<file path="src/rtl/tri_input_stabilizer_pkg.sv">
// Shared types and constants for the three-input stabilizer front-end.
// Bit positions follow the downstream gate's {in1,in2,in3} case ordering.
package tri_stab_pkg;

    localparam int VEC_W   = 3;
    localparam int IDX_IN1 = 2;
    localparam int IDX_IN2 = 1;
    localparam int IDX_IN3 = 0;

    typedef enum logic [0:0] {
        ST_IDLE    = 1'b0,
        ST_PRESENT = 1'b1
    } state_t;

endpackage

</file>
<file path="src/rtl/tri_input_stabilizer_if.sv">
// Valid/ready handshake bundle between the stabilizer and the 3-input gate.
// The master modport is the stabilizer side; the slave modport is the consumer side.
interface tri_stab_if;
    import tri_stab_pkg::*;

    logic [VEC_W-1:0] vec_o;
    logic             vec_valid;
    logic             vec_ready;
    logic             overflow;

    modport master (output vec_o, output vec_valid, output overflow, input vec_ready);
    modport slave  (input vec_o, input vec_valid, input overflow, output vec_ready);
endinterface

</file>
<file path="src/rtl/tri_input_stabilizer_bit_sync.sv">
// Multi-flop synchronizer for one raw asynchronous line.
// The first stage is the only flop that may go metastable; q is taken from the last stage.
module bit_sync #(
    parameter int STAGES = 2
) (
    input  logic clk,
    input  logic rst_n,
    input  logic d,
    output logic q
);

    logic [STAGES-1:0] chain_r;

    // Shift the raw sample through the synchronizer chain.
    always_ff @(posedge clk or negedge rst_n) begin
        if (!rst_n) begin
            chain_r <= '0;
        end else begin
            chain_r <= {chain_r[STAGES-2:0], d};
        end
    end

    assign q = chain_r[STAGES-1];

endmodule

</file>
<file path="src/rtl/tri_input_stabilizer.sv">
// Synchronizes and debounces three raw lines as one vector and hands only
// stable, changed vectors to the downstream gate over valid/ready.
module tri_input_stabilizer
    import tri_stab_pkg::*;
#(
    parameter int SYNC_STAGES   = 2,
    parameter int STABLE_CYCLES = 4,
    parameter int CNT_W         = 8
) (
    input  logic       clk,
    input  logic       rst_n,
    input  logic       in1,
    input  logic       in2,
    input  logic       in3,
    tri_stab_if.master bus
);

    logic [VEC_W-1:0] sync_s;
    logic [VEC_W-1:0] cand_r;
    logic [CNT_W-1:0] cnt_r;
    logic [VEC_W-1:0] last_seen_r;
    logic [VEC_W-1:0] vec_r;
    logic [VEC_W-1:0] pend_r;
    logic             pend_full_r;
    logic             overflow_r;
    state_t           state_r;

    logic             stable_evt_s;
    logic             qual_evt_s;
    logic             accept_s;

    bit_sync #(.STAGES(SYNC_STAGES)) u_sync_in1 (.clk(clk), .rst_n(rst_n), .d(in1), .q(sync_s[IDX_IN1]));
    bit_sync #(.STAGES(SYNC_STAGES)) u_sync_in2 (.clk(clk), .rst_n(rst_n), .d(in2), .q(sync_s[IDX_IN2]));
    bit_sync #(.STAGES(SYNC_STAGES)) u_sync_in3 (.clk(clk), .rst_n(rst_n), .d(in3), .q(sync_s[IDX_IN3]));

    // Saturation means the STABLE_CYCLES-1 value is crossed once per candidate.
    assign stable_evt_s = (sync_s == cand_r) && (cnt_r == CNT_W'(STABLE_CYCLES - 1));
    assign qual_evt_s   = stable_evt_s && (cand_r != last_seen_r);
    assign accept_s     = (state_r == ST_PRESENT) && bus.vec_ready;

    // Candidate tracking and stability counter.
    always_ff @(posedge clk or negedge rst_n) begin
        if (!rst_n) begin
            cand_r <= {VEC_W{1'b0}};
            cnt_r  <= {CNT_W{1'b0}};
        end else if (sync_s != cand_r) begin
            cand_r <= sync_s;
            cnt_r  <= {CNT_W{1'b0}};
        end else if (cnt_r != CNT_W'(STABLE_CYCLES)) begin
            cnt_r  <= cnt_r + CNT_W'(1);
        end else begin
            cnt_r  <= cnt_r;
        end
    end

    // Most recent qualifying vector; reset value 000 is treated as already committed.
    always_ff @(posedge clk or negedge rst_n) begin
        if (!rst_n) begin
            last_seen_r <= {VEC_W{1'b0}};
        end else if (qual_evt_s) begin
            last_seen_r <= cand_r;
        end else begin
            last_seen_r <= last_seen_r;
        end
    end

    // Handshake FSM with output register, single-entry pending slot and sticky overflow.
    always_ff @(posedge clk or negedge rst_n) begin
        if (!rst_n) begin
            state_r     <= ST_IDLE;
            vec_r       <= {VEC_W{1'b0}};
            pend_r      <= {VEC_W{1'b0}};
            pend_full_r <= 1'b0;
            overflow_r  <= 1'b0;
        end else begin
            case (state_r)
                ST_IDLE: begin
                    if (qual_evt_s) begin
                        vec_r   <= cand_r;
                        state_r <= ST_PRESENT;
                    end
                end
                ST_PRESENT: begin
                    if (accept_s) begin
                        // A fresh event on the accept cycle supersedes anything queued.
                        if (qual_evt_s) begin
                            vec_r       <= cand_r;
                            pend_full_r <= 1'b0;
                        end else if (pend_full_r) begin
                            vec_r       <= pend_r;
                            pend_full_r <= 1'b0;
                        end else begin
                            state_r     <= ST_IDLE;
                        end
                    end else if (qual_evt_s) begin
                        pend_r      <= cand_r;
                        pend_full_r <= 1'b1;
                        if (pend_full_r) begin
                            overflow_r <= 1'b1;
                        end
                    end
                end
                default: begin
                    state_r     <= ST_IDLE;
                    pend_full_r <= 1'b0;
                end
            endcase
        end
    end

    assign bus.vec_o     = vec_r;
    assign bus.vec_valid = (state_r == ST_PRESENT);
    assign bus.overflow  = overflow_r;

endmodule

</file>
<file path="src/flat_wrapper.sv">
// flat-port wrapper written by rule: the top's interface ports become plain ports
module tri_input_stabilizer_flat import tri_stab_pkg::*;
#(
    parameter int SYNC_STAGES   = 2,
    parameter int STABLE_CYCLES = 4,
    parameter int CNT_W         = 8
)
  (clk, rst_n, in1, in2, in3, bus_vec_o, bus_vec_valid, bus_overflow, bus_vec_ready);
  tri_stab_if bus_i ();
  input  logic clk;
  input  logic rst_n;
  input  logic in1;
  input  logic in2;
  input  logic in3;
  output wire logic [$bits(bus_i.vec_o)-1:0] bus_vec_o;
  output wire logic [$bits(bus_i.vec_valid)-1:0] bus_vec_valid;
  output wire logic [$bits(bus_i.overflow)-1:0] bus_overflow;
  input wire logic [$bits(bus_i.vec_ready)-1:0] bus_vec_ready;
  assign bus_vec_o = bus_i.vec_o;
  assign bus_vec_valid = bus_i.vec_valid;
  assign bus_overflow = bus_i.overflow;
  assign bus_i.vec_ready = bus_vec_ready;
  tri_input_stabilizer #(.SYNC_STAGES(SYNC_STAGES), .STABLE_CYCLES(STABLE_CYCLES), .CNT_W(CNT_W)) u_core (.clk(clk), .rst_n(rst_n), .in1(in1), .in2(in2), .in3(in3), .bus(bus_i));
endmodule
</file>
<file path="config.mk">
export PLATFORM = asap7
export DESIGN_NAME = tri_input_stabilizer_flat
export DESIGN_NICKNAME = d
export VERILOG_FILES = /design/src/rtl/tri_input_stabilizer_pkg.sv /design/src/rtl/tri_input_stabilizer_if.sv /design/src/rtl/tri_input_stabilizer_bit_sync.sv /design/src/rtl/tri_input_stabilizer.sv /design/src/flat_wrapper.sv
export SDC_FILE = /design/constraint.sdc
export NUM_CORES = 1
export LEC_CHECK = 0
export BUFFER_PORTS_ARGS = -buffer_cell BUFx4_ASAP7_75t_R
export CAP_MARGIN = 20
export CORE_AREA = 1 1 11.2 6.4
export CORNER = BC
export CTS_BUF_LIST = BUFx2_ASAP7_75t_R
export CTS_CLUSTER_DIAMETER = 25
export CTS_CLUSTER_SIZE = 16
export DETAILED_ROUTE_END_ITERATION = 6
export DIE_AREA = 0 0 12.2 7.4
export GPL_TIMING_DRIVEN = 1
export SLEW_MARGIN = 40
export SYNTH_ARGS = -nofsm -noshare
export SYNTH_HDL_FRONTEND = slang
export SYNTH_SLANG_ARGS = --single-unit
</file>
<file path="constraint.sdc">
# times in ps, capacitances in fF
create_clock -name clk -period 350 [get_ports clk]
set_input_delay 70 -clock clk [delete_from_list [all_inputs] [get_ports clk]]
set_output_delay 70 -clock clk [all_outputs]
set_load 5 [all_outputs]
</file>
<file path="asap7_excerpts/config.mk">
# From asap7/config.mk (excerpt)
# A value set with ?= is a default, which the design's own settings replace.
export DONT_USE_CELLS          = *x1p*_ASAP7* *xp*_ASAP7*
export DONT_USE_CELLS          += SDF* ICG*
export IO_PLACER_H             ?= M4
export IO_PLACER_V             ?= M5
export MIN_ROUTING_LAYER       ?= M2
export MIN_CLK_ROUTING_LAYER   ?= M4
export MAX_ROUTING_LAYER       ?= M7
</file>
<file path="asap7_excerpts/tech.lef">
# From asap7/lef/asap7_tech_1x_201209.lef (excerpt)
LAYER M1
  TYPE ROUTING ;
  DIRECTION VERTICAL ;
  PITCH 0.036 ;
  WIDTH 0.018 ;
END M1
LAYER M2
  TYPE ROUTING ;
  DIRECTION HORIZONTAL ;
  WIDTH 0.018 ;
  PITCH 0.045 0.036 ;
END M2
LAYER M3
  TYPE ROUTING ;
  DIRECTION VERTICAL ;
  PITCH 0.036 ;
  WIDTH 0.018 ;
END M3
LAYER M4
  TYPE ROUTING ;
  DIRECTION HORIZONTAL ;
  PITCH 0.048 ;
  WIDTH 0.024 ;
END M4
LAYER M5
  TYPE ROUTING ;
  DIRECTION VERTICAL ;
  PITCH 0.048 ;
  WIDTH 0.024 ;
END M5
LAYER M6
  TYPE ROUTING ;
  DIRECTION HORIZONTAL ;
  PITCH 0.064 ;
  WIDTH 0.032 ;
END M6
LAYER M7
  TYPE ROUTING ;
  DIRECTION VERTICAL ;
  PITCH 0.064 ;
  WIDTH 0.032 ;
  TYPE ROUTING ;
  DIRECTION VERTICAL ;
END M7
# From asap7/lef/asap7sc7p5t_28_R_1x_220121a.lef (excerpt)
SITE asap7sc7p5t
  CLASS CORE ;
  SIZE 0.054 BY 0.270 ;
END asap7sc7p5t
</file>
<file path="asap7_excerpts/setRC.tcl">
# From asap7/setRC.tcl (excerpt)
# Resistance in kohm and capacitance in fF, per um of wire. Final timing uses extracted values instead.
set_layer_rc -layer M2 -resistance 4.62311E-02 -capacitance 1.84542E-01
set_layer_rc -layer M3 -resistance 3.63251E-02 -capacitance 1.53955E-01
set_layer_rc -layer M4 -resistance 2.03083E-02 -capacitance 1.89434E-01
set_layer_rc -layer M5 -resistance 1.93005E-02 -capacitance 1.71593E-01
set_layer_rc -layer M6 -resistance 1.18619E-02 -capacitance 1.76146E-01
set_layer_rc -layer M7 -resistance 1.25311E-02 -capacitance 1.47030E-01
set_wire_rc -signal -resistance 3.23151E-02 -capacitance 1.73323E-01
set_wire_rc -clock -resistance 5.13971E-02 -capacitance 1.44549E-01
</file>
<file path="asap7_excerpts/cells.lib">
/* Excerpt of the cell library that the flow read, with its values unchanged. Cells: for some kinds
   of gate, the type with the most total area after synthesis of the first run. It also covers part
   of the worst setup path after layout of the first run. Delay tables are given for some arcs of
   that path, cut to the rows and columns near its slews and loads. Further tables are examples,
   with their first few index points only. All files have the units and conditions of the first.
   Everything else is left out. */
/* asap7/lib/NLDM/asap7sc7p5t_AO_RVT_FF_nldm_211120.lib.gz */
library (asap7sc7p5t_AO_RVT_FF_nldm_211120) {
  delay_model : table_lookup;
  capacitive_load_unit (1,ff);
  leakage_power_unit : "1pW";
  time_unit : "1ps";
  voltage_unit : "1V";
  nom_temperature : 0;
  nom_voltage : 0.77;
  operating_conditions (PVT_0P77V_0C) {
    process : 1;
    temperature : 0;
    voltage : 0.77;
  }
  cell (AOI21x1_ASAP7_75t_R) {
    area : 0.11664;
    leakage_power () {
      value : 80.7926;
    }
    pin (Y) {
      direction : output;
      function : "(!A1 * !B) + (!A2 * !B)";
    }
    pin (A1) {
      direction : input;
      capacitance : 1.23979;
      rise_capacitance : 1.22328;
      fall_capacitance : 1.23979;
    }
    pin (A2) {
      direction : input;
      capacitance : 1.08977;
      rise_capacitance : 1.08884;
      fall_capacitance : 1.08977;
    }
    pin (B) {
      direction : input;
      capacitance : 1.24162;
      rise_capacitance : 1.24162;
      fall_capacitance : 1.23913;
    }
  }
}
/* asap7/lib/NLDM/asap7sc7p5t_INVBUF_RVT_FF_nldm_220122.lib.gz */
library (asap7sc7p5t_INVBUF_RVT_FF_nldm_211120) {
  lu_table_template (delay_template_7x7_x1) {
    variable_1 : input_net_transition;
    variable_2 : total_output_net_capacitance;
  }
  cell (BUFx4_ASAP7_75t_R) {
    area : 0.10206;
    pin (Y) {
      direction : output;
      function : "A";
      timing () {
        related_pin : "A";
        timing_sense : positive_unate;
        timing_type : combinational;
        cell_rise (delay_template_7x7_x1) {
          index_1 ("10, 20, 40");
          index_2 ("2.88, 5.76");
          values ( \
            "19.4929, 22.2241", \
            "22.6094, 25.2545", \
            "27.7883, 30.476" \
          );
        }
      }
    }
    pin (A) {
      direction : input;
      capacitance : 0.581966;
      rise_capacitance : 0.581966;
      fall_capacitance : 0.581489;
    }
  }
  cell (INVx1_ASAP7_75t_R) {
    area : 0.04374;
    pin (Y) {
      direction : output;
      function : "!A";
      timing () {
        related_pin : "A";
        timing_sense : negative_unate;
        timing_type : combinational;
        cell_rise (delay_template_7x7_x1) {
          index_1 ("10, 20, 40, 80");
          index_2 ("2.88, 5.76, 11.52");
          values ( \
            "12.5882, 20.1878, 35.2695", \
            "16.0743, 23.6779, 38.7117", \
            "21.4407, 30.6086, 45.8807", \
            "28.861, 41.2033, 59.6935" \
          );
        }
      }
    }
    pin (A) {
      direction : input;
      capacitance : 0.683716;
      rise_capacitance : 0.683678;
      fall_capacitance : 0.683716;
    }
  }
}
/* asap7/lib/NLDM/asap7sc7p5t_SIMPLE_RVT_FF_nldm_211120.lib.gz */
library (asap7sc7p5t_SIMPLE_RVT_FF_nldm_250407) {
  cell (AND3x1_ASAP7_75t_R) {
    area : 0.08748;
    cell_leakage_power : 64.4823;
    leakage_power () {
      value : 64.4823;
    }
    pin (Y) {
      direction : output;
      function : "(A * B * C)";
    }
    pin (A) {
      direction : input;
      capacitance : 0.653322;
      rise_capacitance : 0.652422;
      fall_capacitance : 0.653322;
    }
    pin (B) {
      direction : input;
      capacitance : 0.612447;
      rise_capacitance : 0.612447;
      fall_capacitance : 0.601276;
    }
    pin (C) {
      direction : input;
      capacitance : 0.645417;
      rise_capacitance : 0.645417;
      fall_capacitance : 0.633478;
    }
  }
  cell (XOR2x2_ASAP7_75t_R) {
    area : 0.16038;
    cell_leakage_power : 157.72;
    leakage_power () {
      value : 157.72;
    }
    pin (Y) {
      direction : output;
      function : "(A * !B) + (!A * B)";
    }
    pin (A) {
      direction : input;
      capacitance : 0.995826;
      rise_capacitance : 0.918719;
      fall_capacitance : 0.995826;
    }
    pin (B) {
      direction : input;
      capacitance : 1.08174;
      rise_capacitance : 1.08174;
      fall_capacitance : 1.0752;
    }
  }
}
/* asap7/lib/NLDM/asap7sc7p5t_SEQ_RVT_FF_nldm_220123.lib */
library (asap7sc7p5t_SEQ_RVT_FF_nldm_220123) {
  lu_table_template (delay_template_7x7) {
    variable_1 : input_net_transition;
    variable_2 : total_output_net_capacitance;
  }
  power_lut_template (passive_power_template_7x1) {
    variable_1 : input_transition_time;
  }
  cell (DFFASRHQNx1_ASAP7_75t_R) {
    area : 0.37908;
    leakage_power () {
      value : 190.671;
    }
    pin (QN) {
      direction : output;
      function : "IQN";
      timing () {
        related_pin : "CLK";
        timing_sense : non_unate;
        timing_type : rising_edge;
        cell_fall (delay_template_7x7) {
          index_1 ("20, 40");
          index_2 ("2.88, 5.76, 11.52");
          values ( \
            "51.0991, 60.73, 76.2625", \
            "55.2367, 64.8754, 80.4174" \
          );
        }
      }
    }
    pin (CLK) {
      direction : input;
      capacitance : 0.503152;
      rise_capacitance : 0.503152;
      fall_capacitance : 0.502958;
      internal_power () {
        when : "(!D * !RESETN * !SETN * !QN)";
        rise_power (passive_power_template_7x1) {
          index_1 ("5, 10");
          values ( \
            "0.3345, 0.32966" \
          );
        }
      }
    }
    pin (D) {
      direction : input;
      capacitance : 0.623429;
      rise_capacitance : 0.623429;
      fall_capacitance : 0.620511;
    }
    pin (RESETN) {
      direction : input;
      capacitance : 0.802909;
      rise_capacitance : 0.802909;
      fall_capacitance : 0.800303;
    }
    pin (SETN) {
      direction : input;
      capacitance : 1.16446;
      rise_capacitance : 1.16211;
      fall_capacitance : 1.16446;
    }
    ff (IQN,IQNN) {
      clear : "!SETN";
      clocked_on : "CLK";
      next_state : "!D";
      preset : "!RESETN";
    }
  }
}
</file>
* Use of the excerpt's cells after synthesis of the first run
** Cells by type
- DFFASRHQNx1 :: count 29, total area 10.993 um2
- AND3x1 :: count 10, total area 0.875 um2
- AOI21x1 :: count 7, total area 0.816 um2
- XOR2x2 :: count 5, total area 0.802 um2
- INVx1 :: count 15, total area 0.656 um2
- types not in the excerpt (23) :: count 50, total area 5.949 um2
- all cells :: count 116, total area 20.091 um2

* Worst setup path after layout of the first run, arc by arc
Loads are pin plus wire capacitance. Wire resistance can move a delay away from a plain table lookup.
** Start of the path
- Kind :: reg-to-output
- Launch clock arrival :: 36.6 ps
** Arcs
- DFFASRHQNx1 :: pins CLK -> QN, transitions rise -> fall, input wire delay 0.0 ps, slew at the input 21.9 ps, fanout 5, load 4.25 fF, arc delay 55.8 ps
- INVx1 :: pins A -> Y, transitions fall -> rise, input wire delay 0.5 ps, slew at the input 35.4 ps, fanout 6, load 4.91 fF, arc delay 26.0 ps
- BUFx4 :: pins A -> Y, transitions rise -> rise, input wire delay 1.0 ps, slew at the input 37.7 ps, fanout 1, load 5.10 fF, arc delay 29.1 ps
** At the end point
- Data arrival time :: 149.4 ps
- Required time :: 280.0 ps
- Setup slack :: 130.6 ps

==> results of run 1 <==
flip-flops by register name (all words and copies together) (netlist names):
signal,count
u_core.bus.overflow,1
u_core.bus.vec_o,3
u_core.bus.vec_valid,1
u_core.cand_r,3
u_core.cnt_r,8
u_core.last_seen_r,3
u_core.pend_full_r,1
u_core.pend_r,3
u_core.u_sync_in1.chain_r,2
u_core.u_sync_in2.chain_r,2
u_core.u_sync_in3.chain_r,2
worst max-delay path: stages, from the launching register on:
cell         delay, ps
DFFASRHQNx1         56
INVx1               26
BUFx4               29
power by group:
part           leakage, nW  switching, mW  internal (mW)
clock network        0.342         0.0443         0.0252
registers             3.23        0.00500         0.0923
logic                 7.18         0.0173         0.0141
through the flow:
step / instance area (um^2) / setup slack [ps] / hold WS [ps] / power [mW]
global route: 23.6 / 126 / 31.3 / 0.206
finish: 23.6 / 131 / 31.4 / 0.198
CTS: 23.6 / 131 / 31.6 / 0.200
floorplan: 21.3 / 158 / 30.8 / 0.122
global placement: 23.1 / 152 / 31.2 / 0.131
detailed placement: 23.1 / 151 / 31.4 / 0.131
layer usage:
metal / share of wire, % / vias up / GRT usage [%]
M1: - / 436 / -
M2: 46 / 654 / 10.9
M3: 44 / 45 / 8.37
M4: 8.1 / 13 / 2.42
M5: 1.9 / 0 / 1.65
M6: 0 / 0 / 0
M7: 0 / - / 0
how the worst max path moves through the flow:
stage                              start         endpoint
floorplan                u_core.cnt_r[0]  u_core.cnt_r[7]
global placement         u_core.cnt_r[0]  u_core.cnt_r[7]
detailed placement       u_core.cnt_r[0]  u_core.cnt_r[7]
CTS                 u_core.bus.vec_valid    bus_vec_valid
global route        u_core.bus.vec_valid    bus_vec_valid
finish              u_core.bus.vec_valid    bus_vec_valid
logic make-up after synthesis:
group                  Yosys count
AO/OA/AOI/OAI                   25
XOR/XNOR                         8
buffers and inverters           18
flip-flops                      29
other                            1
AND/OR/NAND/NOR                 35
placed cells by master (no fill, tap or decap), types with 5 or more instances in the layout:
cell / n
NAND2x1: 5
TIEHIx1: 29
INVx1: 15
XOR2x2: 5
AND2x2: 5
BUFx4: 10
AND3x1: 10
AOI21x1: 7
DFFASRHQNx1: 29
BUFx2: 6
layout make-up:
cell class,count,area (um^2)
tie,29,1.27
clock inverter,2,0.131
timing repair buffer,10,1.02
tap,38,1.11
clock buffer,6,0.437
inverter,15,0.656
multi-input combinational,68,8.03
fill,259,28.4
sequential,29,11.0
==> results by group, run 1 <==
Status
  – Status: complete, no violations

Synth
  – FF+latch count, synth: 29
  – Synth top area cells: DFFASRHQNx1 (55%), AND3x1 (4.4%), AOI21x1 (4.1%), XOR2x2 (4.0%), INVx1 (3.3%)
  – XOR/XNOR Fraction of Synth Area: 6.39%
  – Share of flip-flops with an asynchronous set or reset: 100%
  – Synth unique cells: 28
  – Compound-Gate Fraction of Synth Area: 14.4%
  – Cells after Synth: 116
  – Adder-cell share of the synthesized area: 0%
  – Largest family of logic cells by synthesized area: simple AND/OR/NAND/NOR gates
  – Avg Cell Area, Syn: 0.173 um^2
  – Simple-Gate Fraction of Synth Area: 19.2%
  – Predominant post-synthesis flop cell: DFFASRHQNx1
  – Ys Warns: 1
  – Most common cell in the synthesized netlist: DFFASRHQNx1
  – Area leader, netlist: DFFASRHQNx1
  – Area share of the largest cell type after synthesis: 54.7%
  – Register area share after synthesis: 54.7%
  – Synthesized area: 20.1 um^2
  – Most instantiated cells after synthesis: DFFASRHQNx1 (29), INVx1 (15), AND3x1 (10), AOI21x1 (7)

Setup path
  – Critical path peak fanout: 6
  – Worst R2R End: u_core.cnt_r[7]
  – Worst EP required: 280 ps
  – FF-to-FF Start: u_core.cnt_r[0]
  – Nature of the critical path endpoint: output pin
  – CP arrival: 149 ps
  – Crit path launch type: register
  – Reg2reg path depth: 5
  – FF-to-FF setup slack: 149 ps
  – Worst setup path class: reg2out

Cells and area
  – Final core utilization: 45.4%
  – Synthesis-to-layout area growth: 17.7%
  – Share of layout cells above drive strength 1: 30.2%
  – Ant diodes: 0
  – # nets final: 164
  – Non-filler cells, final: 197

STA
  – RSZ-0062 raised after global routing: no
  – Worst-Margin Slew: 56.3 ps
  – Slew Viols, Final: 0
  – Slew HR: 82.4%
  – Skew final: 2.99 ps
  – Final count of negative-setup-slack endpoints: 0
  – Fmax: 4.56 GHz
  – Final min period: 219 ps
  – Setup_tns: 0 ps
  – Final Hold Fails: 0
  – Final worst path period share: 62.7%

Detailed routing
  – Final WL: 309 um
  – WL per Instance: 1.57 um
  – Drt drc: 0
  – Vias per cell: 5.83
  – Drt pass-1 iters: 3
  – Initial DRC Count: 47
  – M4 routed WL: 25 um
  – Vias: 1,148
  – Wire length on M2: 141 um
  – M3 WL: 136 um
  – Post-DRT Antenna Nets: 0

Worst hold path
  – HP Start: u_core.u_sync_in1.chain_r[0]
  – Endpoint, Worst Hold: u_core.u_sync_in1.chain_r[1]
  – Hold Path Depth: 1
  – Min-Delay Path Class: reg2reg

CTS
  – Post-cts resize count: 0
  – Maximum buffer depth of the clock tree: 2
  – CTS tree: built
  – Post-CTS Setup Bufs: 0
  – Worst-Skew Late Latency: 36 ps
  – Worst-path clk slew: 22 ps
  – Sink Count: 29
  – Num CTS Buffers: 5
  – Root buffer cell: BUFx2
  – Hold buffer count at CTS: 0
  – H-tree Lvls: 2

Global routing
  – Gr usage total: 4.72%
  – Vias in the first global route: 1,085
  – Grt ovf: 0
  – Global-route wire length before repair: 505 um
  – Largest net degree at the start of global routing: 30

Die
  – Row count: 19
  – Die Footprint: 90.3 um^2
  – Starting density of the core: 38.6%
  – Die Height: 7.40 um
  – Core area: 52.1 um^2
  – Die W: 12.2 um
  – I/O Pins: 11

Placed design
  – Number of I/O port buffers: 10
  – DP HPWL: 226 um
  – GP Congestion: 0.510
  – Placed cell count: 189

Pwr
  – Worst VDD drop: 2460 uV
  – P per Cell Area: 8380 nW/um^2
  – Leakage: 10.7 nW

Run
  – Max-cap violations: 0
(Power assumes the default switching activity.)
==> inputs of run 2 (changes only) <==
==> constraint.sdc (replaced) <==
# times in ps, capacitances in fF
create_clock -name clk -period 207 [get_ports clk]
set_input_delay 41.4 -clock clk [delete_from_list [all_inputs] [get_ports clk]]
set_output_delay 41.4 -clock clk [all_outputs]
set_load 5 [all_outputs]
==> results by group, run 2 (synthesis gave the netlist of run 1 again) <==
STA
  – Slew HR: 81.6%
  – Final worst path period share: 96.2%
  – Fmax: 5.02 GHz
  – RSZ-0062 raised after global routing: no
  – Final count of negative-setup-slack endpoints: 0
  – Slew Viols, Final: 0
  – Worst-Margin Slew: 58.8 ps
  – Setup_tns: 0 ps
  – Final min period: 199 ps
  – Skew final: 2.46 ps
  – Final Hold Fails: 0

Detailed routing
  – Final WL: 317 um
  – Vias: 1,201
  – WL per Instance: 1.59 um
  – Post-DRT Antenna Nets: 0
  – Wire length on M2: 145 um
  – Vias per cell: 6.04
  – Drt pass-1 iters: 2
  – Drt drc: 0
  – Initial DRC Count: 47
  – M3 WL: 134 um
  – M4 routed WL: 24 um

CTS
  – Post-CTS Setup Bufs: 0
  – Num CTS Buffers: 5
  – Worst-path clk slew: 19 ps
  – Post-cts resize count: 0
  – Maximum buffer depth of the clock tree: 2
  – H-tree Lvls: 2
  – Sink Count: 29
  – Worst-Skew Late Latency: 36 ps
  – Root buffer cell: BUFx2
  – Hold buffer count at CTS: 0
  – CTS tree: built

Die
  – Row count: 19
  – I/O Pins: 11
  – Die Footprint: 90.3 um^2
  – Starting density of the core: 38.6%
  – Core area: 52.1 um^2
  – Die W: 12.2 um
  – Die Height: 7.40 um

Setup path
  – Nature of the critical path endpoint: register
  – Critical path peak fanout: 12
  – CP arrival: 222 ps
  – Worst EP required: 230 ps
  – Worst setup path class: reg2reg
  – Crit path launch type: register

Cells and area
  – Synthesis-to-layout area growth: 18.7%
  – Share of layout cells above drive strength 1: 31.1%
  – # nets final: 167
  – Top reg by flops: u_core.cnt_r
  – Ant diodes: 0
  – Most frequent cells in the layout: DFFASRHQNx1 (29), TIEHIx1 (29), INVx1 (15)
  – Final core utilization: 45.8%
  – Max reg flops: 8

Global routing
  – Vias in the first global route: 1,161
  – Global-route wire length before repair: 538 um
  – Grt ovf: 0
  – Largest net degree at the start of global routing: 30
  – Gr usage total: 4.99%

Pwr
  – Worst VDD drop: 3030 uV
  – P per Cell Area: 13,800 nW/um^2
  – Tot Pwr: 0.328 mW
  – Leakage: 11.1 nW

Placed design
  – DP HPWL: 238 um
  – GP Congestion: 0.546
  – Number of I/O port buffers: 10

Worst hold path
  – Min-Delay Path Class: in2reg

Run
  – Max-cap violations: 0

Status
  – Status: complete, no violations
-- run 2: cell count changes in the layout (fill, tap and decap cells not counted) --
| cell | change |
|---|---|
| INVx3 | -1 |
| BUFx3 | +3 |
-- run 2: final timing paths --
path                                                   start  slack (ps)                      endpoint  cells past startpoint
max in group asynchronous                              rst_n         177              u_core.cand_r[1]                      1
worst max register to register              u_core.cand_r[1]           8              u_core.pend_r[1]                      5
worst min-delay path                                     in1           7  u_core.u_sync_in1.chain_r[0]                      1
worst min register to register  u_core.u_sync_in1.chain_r[0]          31  u_core.u_sync_in1.chain_r[1]                      1
min in group asynchronous                              rst_n          11          u_core.bus.vec_valid                      1
worst max-delay path                        u_core.cand_r[1]           8              u_core.pend_r[1]                      5
-- run 2: power by group --
group	switching (mW)	leakage, nW	internal (mW)	total [mW]
clock	0.0693	0.294	0.0402	0.109
combinational	0.0306	7.61	0.0248	0.0554
sequential	0.00718	3.23	0.156	0.163
total	0.107	11.1	0.221	0.328
-- run 2: layer usage --
metal	share of wire [%]	track usage [%]	vias to the layer above
M1	-	-	441
M2	46	11.4	696
M3	42	8.41	47
M4	7.6	2.51	17
M5	3.8	2.51	0
M6	0	0	0
M7	0	0	-
-- run 2: worst max-delay path: stages (launching register included) --
cell and delay (ps):
DFFASRHQNx1 58, XNOR2x2 31, AND3x4 27, NAND3x2 28, NOR2x1 26, AOI21x1 12
-- run 2: per-stage QoR --
| stage | cell area [um^2] | instances | hold slack, ps | setup WS, ps |
|---|---|---|---|---|
| 6_report | 23.8 | 199 | 7.33 | 7.90 |
| 4_1_cts | 23.8 | 199 | 6.18 | 10.1 |
| 3_3_place_gp | 23.3 | 192 | 31.1 | 16.0 |
| 2_1_floorplan | 21.3 | 144 | 24.5 | 14.9 |
| 5_1_grt | 23.8 | 199 | 3.94 | 0.622 |
| 3_5_place_dp | 23.3 | 192 | 31.2 | 12.8 |
-- run 2: cell type report --
class | instances | area (um^2)
sequential | 29 | 11.0
fill | 273 | 28.2
inverter | 15 | 0.656
timing repair buffer | 13 | 1.28
clock buffer | 6 | 0.437
clock inverter | 1 | 0.0583
tie | 29 | 1.27
tap | 38 | 1.11
multi-input combinational | 68 | 8.03
==> inputs of run 3 (changes only) <==
--- a/config.mk
+++ b/config.mk
@@ -7,15 +7,18 @@
 export LEC_CHECK = 0
 export BUFFER_PORTS_ARGS = -buffer_cell BUFx4_ASAP7_75t_R
 export CAP_MARGIN = 20
-export CORE_AREA = 1 1 11.2 6.4
+export CORE_AREA = 1 1 11.3 6.4
 export CORNER = BC
 export CTS_BUF_LIST = BUFx2_ASAP7_75t_R
 export CTS_CLUSTER_DIAMETER = 25
 export CTS_CLUSTER_SIZE = 16
 export DETAILED_ROUTE_END_ITERATION = 6
-export DIE_AREA = 0 0 12.2 7.4
+export DIE_AREA = 0 0 12.3 7.4
 export GPL_TIMING_DRIVEN = 1
+export REMOVE_ABC_BUFFERS = 1
 export SLEW_MARGIN = 40
 export SYNTH_ARGS = -nofsm -noshare
 export SYNTH_HDL_FRONTEND = slang
+export SYNTH_HIERARCHICAL = 1
+export SYNTH_MINIMUM_KEEP_SIZE = 0
 export SYNTH_SLANG_ARGS = --single-unit
==> constraint.sdc (replaced) <==
# times in ps, capacitances in fF
create_clock -name clk -period 207 [get_ports clk]
set_input_delay 31.05 -clock clk [delete_from_list [all_inputs] [get_ports clk]]
set_output_delay 31.05 -clock clk [all_outputs]
set_load 5 [all_outputs]
==> results by group, run 3 <==
Setup path
  – FF-to-FF Start: u_core/cand_r[0]
  – Nature of the critical path endpoint: register
  – Slowest-stage cell, CP: DFFASRHQNx1
  – Worst EP required: 231 ps
  – Critical path launch point: u_core/cand_r[0]
  – Reg2reg path depth: 5
  – Max incr delay on CP: 52 ps
  – Critical path peak fanout: 8
  – Cell Chain, Critical Path: XOR2x2, NOR3x1, OR4x1, OA211x2, INVx1
  – WP buf/inv: 1
  – Cell count along the critical path: 5
  – Worst setup path class: reg2reg
  – CP arrival: 223 ps
  – CP top delay family: simple AND/OR/NAND/NOR gates
  – Crit path launch type: register

Die
  – I/O Pins: 11
  – Die W: 12.3 um
  – Core area: 52.6 um^2
  – Row count: 19
  – Die Footprint: 91.0 um^2
  – Starting density of the core: 39.3%
  – Die Height: 7.40 um

Global routing
  – Vias in the first global route: 1,171
  – Largest net degree at the start of global routing: 30
  – Grt ovf: 0
  – Global-route wire length before repair: 516 um
  – Gr usage total: 4.63%

Cells and area
  – Final core utilization: 47.0%
  – Synthesis-to-layout area growth: 19.7%
  – Share of layout cells above drive strength 1: 37.6%
  – Ant diodes: 0
  – Fillers: 294
  – Max reg flops: 8
  – Top reg by flops: u_core/cnt_r
  – Most frequent cells in the layout: DFFASRHQNx1 (29), TIEHIx1 (29), BUFx4 (10)
  – # nets final: 178

Worst hold path
  – Min-Delay Path Class: in2reg
  – HP Start: bus_vec_ready
  – Hold Path Depth: 2

CTS
  – Sink Count: 29
  – Worst-path clk slew: 21 ps
  – CTS tree: built
  – H-tree Lvls: 2
  – Root buffer cell: BUFx2
  – Worst-Skew Late Latency: 37 ps
  – Num CTS Buffers: 5
  – Maximum buffer depth of the clock tree: 2
  – Post-CTS Setup Bufs: 0

Synth
  – Area leader, netlist: DFFASRHQNx1
  – FF+latch count, synth: 29
  – Area share of the largest cell type after synthesis: 53.2%
  – Register area share after synthesis: 53.2%
  – Synth unique cells: 28
  – Share of flip-flops with an asynchronous set or reset: 100%
  – Synthesized area: 20.7 um^2
  – Cells after Synth: 126
  – Ys Warns: 36
  – Predominant post-synthesis flop cell: DFFASRHQNx1
  – Avg Cell Area, Syn: 0.164 um^2
  – Synth top area cells: DFFASRHQNx1 (53%), XOR2x2 (6.2%), AOI21x1 (3.9%), OA21x2 (3.9%), OR3x1 (3.0%)
  – Most common cell in the synthesized netlist: DFFASRHQNx1
  – Most instantiated cells after synthesis: DFFASRHQNx1 (29), INVx1 (8), OA21x2 (8), XOR2x2 (8)

STA
  – Slew Viols, Final: 0
  – Slew HR: 82.6%
  – Skew final: 2.98 ps
  – Final count of negative-setup-slack endpoints: 0
  – Final worst path period share: 96.4%
  – Setup_tns: 0 ps
  – Worst-Margin Slew: 55.8 ps
  – Fmax: 5.01 GHz
  – Final min period: 199 ps
  – RSZ-0062 raised after global routing: no
  – Final Hold Fails: 0
  – WHS: 2.46 ps

Pwr
  – P per Cell Area: 13,500 nW/um^2
  – Leakage: 12.1 nW
  – Worst VDD drop: 4450 uV

Detailed routing
  – Final WL: 294 um
  – Drt pass-1 iters: 2
  – Post-DRT Antenna Nets: 0
  – WL per Instance: 1.39 um
  – Initial DRC Count: 47
  – Drt drc: 0
  – Vias: 1,229
  – Vias per cell: 5.82

Placed design
  – Number of I/O port buffers: 10
  – DP HPWL: 217 um
  – GP Congestion: 0.524

Status
  – Status: complete, no violations

Run
  – Max-cap violations: 0
## run 3: cell types whose count changed in the layout (fill, tap and decap cells not counted), moves of 4 or more
cell    previous run  this run
AND3x1            10         6
AO21x1             4         0
BUFx3              3         7
INVx1             15         8
INVx3              0         6
OA21x2             4         8
OR3x1              2         7
## run 3: cell type report
cell class | instances | area (um^2) | share of cell area (%)
Sequential cell | 29 | 11.0 | 44.4
Multi-Input combinational cell | 72 | 8.14 | 32.9
Timing Repair Buffer | 21 | 1.92 | 7.77
Tie cell | 29 | 1.27 | 5.12
Tap cell | 38 | 1.11 | 4.48
Inverter | 14 | 0.787 | 3.18
Clock buffer | 5 | 0.365 | 1.47
Clock inverter | 3 | 0.175 | 0.707
## run 3: cells by family (layout without fill, tap and decap cells)
logic type | Yosys count | in the layout | synth area share (%)
other | 4 | 29 | 0.846
DFF | 29 | 29 | 53.2
xor gates and xnor gates | 8 | 8 | 6.21
and+or+nand+nor | 43 | 43 | 21.5
AOI/OAI and AO/OA | 21 | 21 | 11.6
buffers and inverters | 21 | 43 | 6.63
## run 3: repair_timing
item | 4_1_cts | 5_1_grt
endpoints found under the setup margin | 0 | 0
hold buffers | 3 | 1
resized for setup | 0 | 0
hold endpoints to repair | 3 | 2
## run 3: per-layer routing
layer  up-vias  GRT usage (%)  part of all wire, %  wire (um)
M5           0           2.39                  2.7          8
M4           6           1.85                  7.5         22
M2         707           10.5                   44        130
M6           0              0                    0          0
M3          39           8.19                   45        132
M7           -              0                    0          0
M1         477              -                    -          -
## run 3: final timing paths
check,end,slack [ps]
worst max-delay path,u_core/bus.vec_valid,8
worst min-delay path,u_core/pend_full_r,2
worst max register to register,u_core/bus.vec_valid,8
worst min register to register,u_core/u_sync_in2/chain_r[1],34
max in group asynchronous,u_core/pend_r[0],179
min in group asynchronous,u_core/u_sync_in1/chain_r[0],12
## run 3: worst reg2reg max path, delay by kind of cell (launching register included)
kind | cells | stage delay [ps]
AND/OR/NAND/NOR | 2 | 60
flip-flops | 1 | 52
AO/OA/AOI/OAI | 1 | 38
XOR/XNOR | 1 | 31
buffers and inverters | 1 | 6
## run 3: metrics by stage
step / cells / total power, mW / setup WS (ps) / instance area, um^2
2_1_floorplan: 144 / 0.205 / 11.5 / 21.2
3_3_place_gp: 199 / 0.225 / 12.5 / 23.9
3_5_place_dp: 199 / 0.225 / 12.0 / 23.9
4_1_cts: 210 / 0.339 / 7.92 / 24.7
5_1_grt: 211 / 0.347 / 0.431 / 24.8
6_report: 211 / 0.335 / 7.54 / 24.8
## run 3: where the power goes
part	internal (mW)	switching [mW]	leakage, nW	total (mW)
clock	0.0372	0.0757	0.315	0.113
combinational	0.0261	0.0315	8.51	0.0576
sequential	0.156	0.00826	3.23	0.165
total	0.220	0.115	12.1	0.335
